==> config.mk <==
export PLATFORM = ihp-sg13g2
export DESIGN_NAME = div_controller
export DESIGN_NICKNAME = d
export VERILOG_FILES = /design/src/rtl/div_pkg.sv /design/src/rtl/div_controller.sv
export SDC_FILE = /design/constraint.sdc
export NUM_CORES = 1
export LEC_CHECK = 0
export ABC_CLOCK_PERIOD_IN_PS = 900
export BUFFER_PORTS_ARGS = -buffer_cell sg13g2_buf_2
export CAP_MARGIN = 20
export CORE_ASPECT_RATIO = 1.1
export CORE_UTILIZATION = 35
export DETAILED_ROUTE_END_ITERATION = 16
export PLACE_DENSITY = 0.59
export SYNTH_ARGS = -nofsm -noshare
export SYNTH_HDL_FRONTEND = slang
export SYNTH_SLANG_ARGS = --single-unit
==> constraint.sdc <==
create_clock -name clk -period 0.9 [get_ports clk]
set_input_delay 0.045 -clock clk [delete_from_list [all_inputs] [get_ports clk]]
set_output_delay 0.045 -clock clk [all_outputs]
set_load 0.005 [all_outputs]
==> src/rtl/div_pkg.sv <==
// Shared types and sizing for the repeated-subtraction divider controller.
package div_pkg;

  localparam int DIV_W        = 8;
  localparam int DIV_MAX_ITER = 2**DIV_W - 1;

  typedef enum logic [2:0] {
    IDLE,
    CLR,
    LDN,
    LDP,
    SUB,
    DONE
  } state_t;

endpackage

==> src/rtl/div_controller.sv <==
// Sequencer for the repeated-subtraction divider datapath: clear, load operands, subtract until PgtN drops.
// Latency: quotient Q stops in cycle 4+Q, res_valid from 5+Q; DONE holds until res_ready.
module div_controller
  import div_pkg::*;
#(
  parameter int W        = DIV_W,
  parameter int MAX_ITER = DIV_MAX_ITER
) (
  input  logic         clk,
  input  logic         rst,
  input  logic         in_valid,
  output logic         in_ready,
  input  logic [W-1:0] dividend_i,
  input  logic [W-1:0] divisor_i,
  output logic [W-1:0] Data_out,
  output logic         clear,
  output logic         loadN,
  output logic         loadP,
  output logic         loadS,
  output logic         incQ,
  output logic         stop,
  input  logic         PgtN,
  output logic         busy,
  output logic         res_valid,
  input  logic         res_ready,
  output logic         dbz,
  output logic         ovf
);

  localparam logic [W-1:0] MAX_CNT = W'(MAX_ITER);

  state_t       state_q, state_d;
  logic [W-1:0] dividend_q, dividend_d;
  logic [W-1:0] divisor_q, divisor_d;
  logic [W-1:0] iter_cnt_q, iter_cnt_d;
  logic         dbz_q, dbz_d;
  logic         ovf_q, ovf_d;
  logic         accept;
  logic         div_zero;
  logic         at_limit;

  assign accept   = (state_q == IDLE) && in_valid;
  assign div_zero = (divisor_q == '0);
  assign at_limit = (iter_cnt_q == MAX_CNT);

  always_ff @(posedge clk or posedge rst) begin
    if (rst) begin
      state_q <= IDLE;
    end else begin
      state_q <= state_d;
    end
  end

  always_comb begin
    state_d = state_q;
    case (state_q)
      IDLE: if (in_valid) state_d = CLR;
      CLR:  state_d = LDN;
      LDN:  state_d = LDP;
      LDP:  state_d = SUB;
      SUB:  if (div_zero || !PgtN || at_limit) state_d = DONE;
      DONE: if (res_ready) state_d = IDLE;
      default: state_d = IDLE;
    endcase
  end

  // Pulses decode purely from state (and PgtN in SUB), so async reset to IDLE silences them at once.
  always_comb begin
    in_ready  = (state_q == IDLE);
    busy      = (state_q != IDLE);
    res_valid = (state_q == DONE);
    Data_out  = '0;
    clear     = 1'b0;
    loadN     = 1'b0;
    loadP     = 1'b0;
    loadS     = 1'b0;
    incQ      = 1'b0;
    stop      = 1'b0;
    case (state_q)
      CLR: clear = 1'b1;
      LDN: begin
        loadN    = 1'b1;
        Data_out = dividend_q;
      end
      LDP: begin
        loadP    = 1'b1;
        Data_out = divisor_q;
      end
      SUB: begin
        if (div_zero || !PgtN || at_limit) begin
          stop = 1'b1;
        end else if (iter_cnt_q == '0) begin
          loadS = 1'b1;
        end else begin
          incQ = 1'b1;
        end
      end
      default: ;
    endcase
  end

  always_comb begin
    dividend_d = dividend_q;
    divisor_d  = divisor_q;
    iter_cnt_d = iter_cnt_q;
    dbz_d      = dbz_q;
    ovf_d      = ovf_q;
    if (accept) begin
      dividend_d = dividend_i;
      divisor_d  = divisor_i;
      iter_cnt_d = '0;
      dbz_d      = 1'b0;
      ovf_d      = 1'b0;
    end else if (state_q == SUB) begin
      if (div_zero) begin
        dbz_d = 1'b1;
      end else if (PgtN && at_limit) begin
        ovf_d = 1'b1;
      end else if (PgtN) begin
        iter_cnt_d = iter_cnt_q + 1'b1;
      end
    end
  end

  always_ff @(posedge clk or posedge rst) begin
    if (rst) begin
      dividend_q <= '0;
      divisor_q  <= '0;
      iter_cnt_q <= '0;
      dbz_q      <= 1'b0;
      ovf_q      <= 1'b0;
    end else begin
      dividend_q <= dividend_d;
      divisor_q  <= divisor_d;
      iter_cnt_q <= iter_cnt_d;
      dbz_q      <= dbz_d;
      ovf_q      <= ovf_d;
    end
  end

  assign dbz = dbz_q;
  assign ovf = ovf_q;

endmodule

==> impl_metrics.env, run 1 <==
export IMPL_peakVddDrop_mv=18.5
export IMPL_cp_max_fo=5
export IMPL_drv_slew=0
export IMPL_port_buffers=39
export IMPL_detail_route_antenna_nets=0
export IMPL_grt_util_all_layers_pct=5.68
export IMPL_failed_checks="setup timing"
export IMPL_place_congestion=0.541
export IMPL_r2r_slack_ns=-0.17
export IMPL_worstReg2RegEnd="iter_cnt_q[5]"
export IMPL_hold_class="in -> reg"
export IMPL_num_rows=23
export IMPL_worst_slew_pin_slew_ns=0.214
export IMPL_antenna_found_initial=0
export IMPL_slew_headroom_pct=91.5
export IMPL_drc_errors=0
export IMPL_cts_root_buf="buf_4"
export IMPL_cp_common_cell="buf_2"
export IMPL_grt_pass1_wl_um=9190
export IMPL_final_nets=288
export IMPL_setup_viol=23
export IMPL_slowest_stage="dfrbpq_2"
export IMPL_clkSlewWorstSetupHoldPaths_ns=0.04
export IMPL_syn_avg_cell_area_um2=18.4
export IMPL_fin_crit_sh_pct=122
export IMPL_htree_levels=3
export IMPL_layout_min_cycle_time_ns=1.09
export IMPL_multi_input_area_mm2=0.00113
export IMPL_required_ns=0.85
export IMPL_cp_arrival_ns=1.05
export IMPL_yosysWarnings=1
export IMPL_ys_top_cells_by_area="dfrbpq_1 (53%), mux2_1 (11%), a22oi_1 (4.5%), inv_1 (2.9%), a21oi_1 (2.7%)"
export IMPL_reg2reg_depth=7
export IMPL_netlist_area_mm2=0.00267
export IMPL_route_vias_total=1451
export IMPL_dp_hpwl_um=4340
export IMPL_drv_fanout=0
export IMPL_pwr_density_cell_mw_per_mm2=1310
export IMPL_rsz0062_at_grt="true"
export IMPL_yosysTopAreaCellShare_pct=53.3
export IMPL_hold_slack_ns=0.0151
export IMPL_cts_tree="built"
export IMPL_yosysTopAreaCell="dfrbpq_1"
export IMPL_seq_area_frac_synth_pct=53.3
export IMPL_ff_latch_area_mm2=0.00144
export IMPL_fillers=408
export IMPL_die_area_mm2=0.0150
export IMPL_drive_gt1_share_pct=34.9
export IMPL_syn_to_final_growth_pct=49.3
export IMPL_end_kind="output pin"
export IMPL_first_global_vias=1531
export IMPL_status="complete, but fails checks"
export IMPL_io_pins=40
export IMPL_fin_ws_ns=-0.194
export IMPL_p_leak_nw=226
export IMPL_endpoint="loadS"
export IMPL_ys_seq_elements=29
export IMPL_drt_pass1_iter_count=6
export IMPL_core_area_mm2=0.00718
export IMPL_clock_latency_ns=0.22
export IMPL_netlist_instances=145
export IMPL_worstSetupPathType="reg -> out"
export IMPL_grt_max_degree=9
export IMPL_startpoint_type="flip-flop"
export IMPL_rr_startpoint="iter_cnt_q[0]"
export IMPL_cts_sinks=29
export IMPL_grt_overflow_total=0
export IMPL_placed_area_mm2=0.00334
export IMPL_synth_distinct_cells=26
export IMPL_hold_viol=0
export IMPL_finalPower_mw=5.21
export IMPL_final_cell_area_mm2=0.00398
export IMPL_cp_cell_sequence="nand4_1 -> or2_1 -> nand3_1 -> buf_2 -> buf_2 -> nor2_1 -> buf_2"
export IMPL_fmax_ghz=0.914
export IMPL_well_tap_count=0
export IMPL_antenna_cells=0
export IMPL_start_util_pct=37.2
export IMPL_wl_per_cell_um=21.7
export IMPL_maxCapViolCount=0
export IMPL_die_h_um=127
export IMPL_wirelength_um=5910
export IMPL_synthesis_nets=166
export IMPL_cts_max_path_buffers=2
export IMPL_finClkSkew_ns=0.00709
export IMPL_critical_path_max_stage_delay_ns=0.21
export IMPL_cts_buffers=9
export IMPL_crit_start="iter_cnt_q[0]"
export IMPL_die_w_um=118
export IMPL_dr_first_iter_drc_count=77
export IMPL_vias_per_cell=5.33
==> where the power goes <==
group	internal (mW)	switching, mW
registers	2.39	0.205
logic	1.13	0.731
clock network	0.424	0.329
total	3.95	1.26
==> routing by layer <==
layer   vias up  track usage, %  routed length, µm
Metal3       29            8.60               2550
Metal1      779               -                  -
Metal5        -               0                  0
Metal2      643            14.8               3170
Metal4        0           0.160                187
==> sequential cells by signal, indices dropped and copies added (netlist names) <==
name and flops:
dbz 1, dividend_q 8, divisor_q 8, iter_cnt_q 8, ovf 1, state_q 3
==> kinds of logic (layout without fill, tap and decap cells) <==
group,Yosys count,in the layout,synth area share (%)
AOI/OAI and AO/OA,28,28,10.9
DFF,29,29,53.3
muxes,16,16,10.9
xor gates and xnor gates,1,1,0.544
buffers and inverters,19,146,5.65
and+or+nand+nor,52,52,18.8
==> cell type report <==
type	count	area share, %
Clock buffer	13	4.01
Inverter	14	1.91
Sequential cell	29	36.0
Timing Repair Buffer	116	29.2
Clock inverter	3	0.410
Multi-Input combinational cell	97	28.4
==> worst max-delay path: cells and delay by family, from the launching register on <==
family / cells / cell delay, ns
AND/OR/NAND/NOR: 4 / 0.39
buffers and inverters: 3 / 0.23
flip-flops: 1 / 0.21
==> cell usage in the layout (no fill, tap or decap), drive strengths merged, types with 6 or more instances in the layout <==
master and instances:
dfrbpq 29, buf 120, inv 17, mux2 16, a21oi 9, dlygate4sd3 9
a22oi 11, nor2 9, nand2b 8, nand2 7, and2 6
==> synthesized netlist by cell type, drive strengths merged <==
cell	n
inv	14
nor4	4
mux2	16
xor2	1
a22oi	11
nor3	1
nand2	7
nor2	9
a21oi	9
nand4	5
o21ai	5
nand3	5
and2	6
dfrbpq	29
buf	5
nand2b	8
a21o	3
or2	3
and4	1
nor2b	3
==> stage by stage <==
stage	cells	worst slack (ns)	util [%]	setup TNS, ns
2_1_floorplan	145	0.00335	-	0
3_3_place_gp	224	-0.0344	46.5	-0.254
3_5_place_dp	224	-0.0660	46.5	-0.689
4_1_cts	256	-0.202	51.6	-2.79
5_1_grt	272	-0.266	55.5	-5.67
6_report	272	-0.194	55.5	-3.04
==> timing repair <==
| action | CTS | global route |
|---|---|---|
| hold endpoints to repair | 2 | 8 |
| setup buffers | 15 | 11 |
| hold buffers | 1 | 8 |
| setup endpoints to repair | 37 | 45 |
| pin swaps | 20 | 7 |
| resized for setup | 18 | 15 |
==> worst min path at each step <==
stage / from / endpoint / slack [ns] / depth (start not counted)
after detailed placement: in_valid / ovf / 0.22 / 2
after floorplan: in_valid / ovf / 0.12 / 1
after global routing: dividend_i[2] / dividend_q[2] / 0.0004 / 2
after global placement: in_valid / ovf / 0.21 / 2
after CTS: divisor_i[0] / divisor_q[0] / 0.005 / 2
final: divisor_i[0] / divisor_q[0] / 0.02 / 2
Power figures use the tool's default switching activity.
==> run 2, diff against run 1 <==
--- a/config.mk
+++ b/config.mk
@@ -11,7 +11,8 @@
 export CORE_ASPECT_RATIO = 1.1
 export CORE_UTILIZATION = 35
 export DETAILED_ROUTE_END_ITERATION = 16
-export PLACE_DENSITY = 0.59
+export PLACE_DENSITY = 0.65
+export SLEW_MARGIN = 20
 export SYNTH_ARGS = -nofsm -noshare
 export SYNTH_HDL_FRONTEND = slang
 export SYNTH_SLANG_ARGS = --single-unit
==> run 2 against run 1 <==
Effect of this change: count of clock-buffer cells in the layout unchanged; the run still ends with setup timing unresolved; first-iteration DRC count decreased by 14%; cell area rose by 2.1%; routed wire length increased by 0.69%.
==> impl_metrics.env, run 2 (synthesis gave the netlist of run 1 again) <==
export IMPL_multi_input_area_mm2=0.00114
export IMPL_fin_ws_ns=-0.222
export IMPL_cp_cell_sequence="nand4_1 -> or2_1 -> nand3_1 -> buf_2 -> buf_8 -> nor2_2 -> buf_2"
export IMPL_slowest_stage="dfrbpq_2"
export IMPL_final_cell_mix="buf_1 (53), buf_2 (51), dfrbpq_1 (20), mux2_1 (16), inv_1 (15)"
export IMPL_well_tap_count=0
export IMPL_clkSlewWorstSetupHoldPaths_ns=0.04
export IMPL_cp_common_cell="buf_2"
export IMPL_grt_overflow_total=0
export IMPL_status="complete, but fails checks"
export IMPL_slew_headroom_pct=90.8
export IMPL_startpoint_type="flip-flop"
export IMPL_route_vias_total=1421
export IMPL_critical_path_max_stage_delay_ns=0.19
export IMPL_final_cell_area_mm2=0.00406
export IMPL_grt_max_degree=9
export IMPL_finClkSkew_ns=0.00497
export IMPL_cp_num_cells=7
export IMPL_cts_buffers=9
export IMPL_fillers=398
export IMPL_detail_route_antenna_nets=0
export IMPL_grt_util_all_layers_pct=5.59
export IMPL_mostFrequentLayoutCell="buf_1"
export IMPL_pwr_density_cell_mw_per_mm2=1320
export IMPL_die_w_um=118
export IMPL_die_area_mm2=0.0150
export IMPL_maxCapViolCount=0
export IMPL_drv_slew=0
export IMPL_antenna_cells=0
export IMPL_place_congestion=0.556
export IMPL_cp_max_fo=2
export IMPL_antenna_found_initial=0
export IMPL_cts_tree="built"
export IMPL_cts_root_buf="buf_4"
export IMPL_cts_max_path_buffers=2
export IMPL_top_regs="dividend_q: 8 flops, divisor_q: 8 flops, iter_cnt_q: 8 flops"
export IMPL_dp_hpwl_um=4250
export IMPL_crit_family="simple AND/OR/NAND/NOR gates"
export IMPL_die_h_um=127
export IMPL_peakVddDrop_mv=9.61
export IMPL_layout_min_cycle_time_ns=1.12
export IMPL_drt_pass1_iter_count=4
export IMPL_drv_fanout=0
export IMPL_placed_area_mm2=0.00337
export IMPL_num_rows=23
export IMPL_rsz0062_at_grt="true"
export IMPL_fin_util_pct=56.6
export IMPL_wirelength_um=5950
export IMPL_first_global_vias=1463
export IMPL_setup_viol=41
export IMPL_hold_class="in -> reg"
export IMPL_crit_buf_inv=3
export IMPL_vias_per_cell=5.22
export IMPL_port_buffers=39
export IMPL_io_pins=40
export IMPL_cts_sinks=29
export IMPL_hold_slack_ns=0.0136
export IMPL_reg2reg_depth=8
export IMPL_grt_pass1_wl_um=9010
export IMPL_final_nets=288
export IMPL_drive_gt1_share_pct=37.1
export IMPL_drc_errors=0
export IMPL_clock_latency_ns=0.22
export IMPL_worstSetupPathType="reg -> out"
export IMPL_end_kind="output pin"
export IMPL_fin_crit_sh_pct=125
export IMPL_fmax_ghz=0.891
export IMPL_syn_to_final_growth_pct=52.4
export IMPL_start_util_pct=37.2
export IMPL_p_leak_nw=224
export IMPL_worst_slew_pin_slew_ns=0.231
export IMPL_cp_arrival_ns=1.08
export IMPL_required_ns=0.85
export IMPL_ff_latch_area_mm2=0.00144
export IMPL_hold_viol=0
export IMPL_htree_levels=3
export IMPL_whs_path_depth=2
export IMPL_core_area_mm2=0.00718
export IMPL_wl_per_cell_um=21.9
export IMPL_failed_checks="setup timing"
export IMPL_dr_first_iter_drc_count=66
## run 2: metrics by stage
stage                     TNS [ns]  total power [mW]  instances  setup WS [ns]
after floorplan                  0              3.42        145        0.00335
after global placement      -0.267              4.06        224        -0.0342
after detailed placement    -0.745              4.10        224        -0.0654
after CTS                    -3.54              5.19        260         -0.178
after global routing         -6.26              5.66        272         -0.287
final                        -3.90              5.37        272         -0.222
## run 2: area by class of cell
class / instances / share of cell area [%]
clock buffer: 13 / 3.93
clock inverter: 3 / 0.402
multi-input combinational: 97 / 28.0
inverter: 14 / 1.96
timing repair buffer: 116 / 30.3
sequential: 29 / 35.4
## run 2: where the power goes
group,total (mW),switching (mW),internal (mW)
registers,2.59,0.195,2.39
clock network,0.751,0.327,0.424
logic,2.03,0.770,1.26
## run 2: worst register-to-register path, stage by stage (launching register included)
cell and delay (ns):
dfrbpq_2 0.19, nand4_1 0.17, or2_1 0.17, nand3_1 0.07, buf_2 0.10, buf_1 0.09
buf_8 0.09, a21oi_1 0.03, a21o_1 0.11
## run 2: repair_timing
item,CTS,global route
resized for setup,21,23
setup endpoints to repair,40,43
hold endpoints to repair,1,3
setup buffers,21,11
pin swaps,17,13
hold buffers,1,3
## run 2: worst paths after layout
path / slack (ns) / start / end
max reg2reg: -0.22 / iter_cnt_q[0] / iter_cnt_q[4]
min reg2reg: 0.29 / ovf / ovf
max: -0.22 / iter_cnt_q[0] / loadS
min in group asynchronous: 0.07 / rst / iter_cnt_q[3]
min: 0.01 / divisor_i[2] / divisor_q[2]
max in group asynchronous: 0.53 / rst / iter_cnt_q[5]
## run 2: layer usage
metal,GRT usage [%],wire length (µm)
Metal3,8.58,2570
Metal5,0,0
Metal2,14.6,3300
Metal4,0,77
==> run 3, diff against run 2 <==
--- a/config.mk
+++ b/config.mk
@@ -5,13 +5,14 @@
 export SDC_FILE = /design/constraint.sdc
 export NUM_CORES = 1
 export LEC_CHECK = 0
-export ABC_CLOCK_PERIOD_IN_PS = 900
+export ABC_CLOCK_PERIOD_IN_PS = 1100
 export BUFFER_PORTS_ARGS = -buffer_cell sg13g2_buf_2
 export CAP_MARGIN = 20
 export CORE_ASPECT_RATIO = 1.1
+export CORE_MARGIN = 25
 export CORE_UTILIZATION = 35
 export DETAILED_ROUTE_END_ITERATION = 16
-export PLACE_DENSITY = 0.65
+export PLACE_DENSITY = 0.63
 export SLEW_MARGIN = 20
 export SYNTH_ARGS = -nofsm -noshare
 export SYNTH_HDL_FRONTEND = slang
==> constraint.sdc (replaced) <==
create_clock -name clk -period 1.1 [get_ports clk]
set_input_delay 0.055 -clock clk [delete_from_list [all_inputs] [get_ports clk]]
set_output_delay 0.055 -clock clk [all_outputs]
set_load 0.005 [all_outputs]
==> run 3 against run 2 <==
Effect of this change: the run now ends clean; flip-flop and latch count is the same; sequential share of layout area grew 6.3 points; global-route usage shrank 1.2 points; sequential power shrank 16%; combinational power shrank 42%; register-to-register slack gained 0.27 ns; count of clock-buffer cells in the layout shrank 4; die area grew 26%; via count shrank 7.3%; largest cell class unchanged; largest power group unchanged; highest routed layer unchanged.
==> impl_metrics.env, run 3 (synthesis gave the netlist of run 1 again) <==
export IMPL_cp_common_cell="buf_2"
export IMPL_route_metal3_wl_um=2790
export IMPL_maxCapViolCount=0
export IMPL_syn_to_final_growth_pct=30.0
export IMPL_fillers=440
export IMPL_cts_max_path_buffers=2
export IMPL_drv_fanout=0
export IMPL_worst_slew_pin_slew_ns=0.217
export IMPL_cts_sinks=29
export IMPL_pwr_density_cell_mw_per_mm2=1130
export IMPL_grt_pass1_wl_um=8780
export IMPL_pre_cts_ws_ns=0.0486
export IMPL_slew_headroom_pct=91.3
export IMPL_p_seq_share_pct=55.3
export IMPL_wl_metal4_um=31
export IMPL_wl_per_cell_um=25.2
export IMPL_final_nets=248
export IMPL_die_w_um=133
export IMPL_die_h_um=142
export IMPL_mostFrequentLayoutCell="buf_2"
export IMPL_worstSetupPathType="reg -> out"
export IMPL_grt_util_all_layers_pct=4.36
export IMPL_io_pins=40
export IMPL_wirelength_um=5740
export IMPL_final_cell_mix="buf_2 (43), buf_1 (29), mux2_1 (16), inv_1 (16), dfrbpq_1 (16)"
export IMPL_htree_levels=3
export IMPL_crit_family="simple AND/OR/NAND/NOR gates"
export IMPL_setup_viol=0
export IMPL_combPwrFrac_pct=30.2
export IMPL_hold_viol=0
export IMPL_power_internal_mw=2.97
export IMPL_start_util_pct=37.2
export IMPL_dp_hpwl_um=4470
export IMPL_hold_class="in -> reg"
export IMPL_drt_pass1_iter_count=4
export IMPL_fin_ws_ns=0.0470
export IMPL_startpoint_type="flip-flop"
export IMPL_fmax_ghz=0.950
export IMPL_required_ns=1.04
export IMPL_critical_path_max_stage_delay_ns=0.20
export IMPL_vias_per_cell=5.78
export IMPL_dr_first_iter_drc_count=85
export IMPL_finClkSkew_ns=0.00756
export IMPL_crit_buf_inv=2
export IMPL_placed_area_mm2=0.00312
export IMPL_final_cell_area_mm2=0.00347
export IMPL_core_area_mm2=0.00718
export IMPL_place_congestion=0.526
export IMPL_cts_root_buf="buf_4"
export IMPL_drv_slew=0
export IMPL_first_global_vias=1386
export IMPL_cts_tree="built"
export IMPL_end_kind="output pin"
export IMPL_slowest_stage="dfrbpq_2"
export IMPL_sw_frac_of_total_pct=24.3
export IMPL_clock_power_share_pct=14.5
export IMPL_antenna_found_initial=0
export IMPL_rsz0062_at_grt="true"
export IMPL_cp_max_fo=3
export IMPL_switching_power_mw=0.951
export IMPL_fin_crit_sh_pct=95.7
export IMPL_peakVddDrop_mv=10.9
export IMPL_grt_overflow_total=0
export IMPL_drt_metal2_wl_um=2910
export IMPL_clock_latency_ns=0.22
export IMPL_cp_cell_sequence="nand4_1 -> or2_1 -> nand3_1 -> buf_2 -> nor2b_1 -> buf_2"
export IMPL_drc_errors=0
export IMPL_well_tap_count=0
export IMPL_cp_arrival_ns=1.00
export IMPL_layout_min_cycle_time_ns=1.05
export IMPL_status="completed"
export IMPL_drive_gt1_share_pct=34.6
export IMPL_cts_buffers=9
export IMPL_grt_max_degree=9
export IMPL_antenna_cells=0
export IMPL_top_regs="dividend_q: 8 flops, divisor_q: 8 flops, iter_cnt_q: 8 flops"
export IMPL_clkSlewWorstSetupHoldPaths_ns=0.04
export IMPL_num_rows=23
export IMPL_port_buffers=39
export IMPL_die_area_mm2=0.0189
export IMPL_detail_route_antenna_nets=0
export IMPL_p_leak_nw=250
export IMPL_route_vias_total=1317
-- run 3: per-stage QoR --
step	setup TNS [ns]	util (%)	instances	hold WS (ns)	total power, mW
2_1_floorplan	0	-	145	0.127	2.79
3_3_place_gp	0	43.5	202	0.221	3.18
3_5_place_dp	0	43.5	202	0.226	3.20
4_1_cts	0	46.8	222	0.0152	3.83
5_1_grt	-0.161	48.3	228	0.00434	4.16
6_report	0	48.3	228	0.0266	3.92
-- run 3: power groups by stage --
stage | clock (mW) | sequential (mW) | combinational, mW
final | 0.568 | 2.17 | 1.18
after global routing | 0.630 | 2.21 | 1.32
after CTS | 0.581 | 2.14 | 1.11
after detailed placement | 0 | 2.15 | 1.05
after global placement | 0 | 2.14 | 1.04
after floorplan | 0 | 2.09 | 0.701
-- run 3: metal layers --
layer,vias up,global-route usage [%],part of all wire (%)
Metal2,606,10.5,51
Metal4,0,0,0.54
Metal5,-,0,0
Metal3,13,7.30,49
Metal1,698,-,-
-- run 3: cell type report --
class	instances	area [µm²]	area share, %
sequential	29	1440	41.7
multi-input combinational	97	1110	32.0
timing repair buffer	76	688	19.8
clock buffer	9	131	3.77
inverter	14	78.0	2.25
clock inverter	3	16.3	0.471
-- run 3: final timing paths --
check                         startpoint            end  slack, ns  depth (start not counted)
max reg2reg                iter_cnt_q[7]  iter_cnt_q[5]       0.05                          7
max in group asynchronous            rst   divisor_q[6]       0.63                          3
min                        dividend_i[2]  dividend_q[2]       0.03                          2
min in group asynchronous            rst  dividend_q[2]       0.18                          2
min reg2reg                          ovf            ovf       0.29                          2
max                        iter_cnt_q[7]           incQ       0.05                          6
-- run 3: worst reg2reg max path, stage by stage (launching register included) --
cell and delay [ns]:
dfrbpq_2 0.20, nand4_1 0.14, or2_1 0.16, nand3_1 0.07, buf_2 0.09, buf_2 0.11, a21oi_1 0.05, a21o_1 0.11
-- run 3: what timing repair did --
action	CTS	global route
endpoints found under the hold margin	2	0
resized for setup	3	22
pin swaps	5	7
hold buffers	1	0
cloned	0	0
setup buffers	7	6
endpoints found under the setup margin	9	15
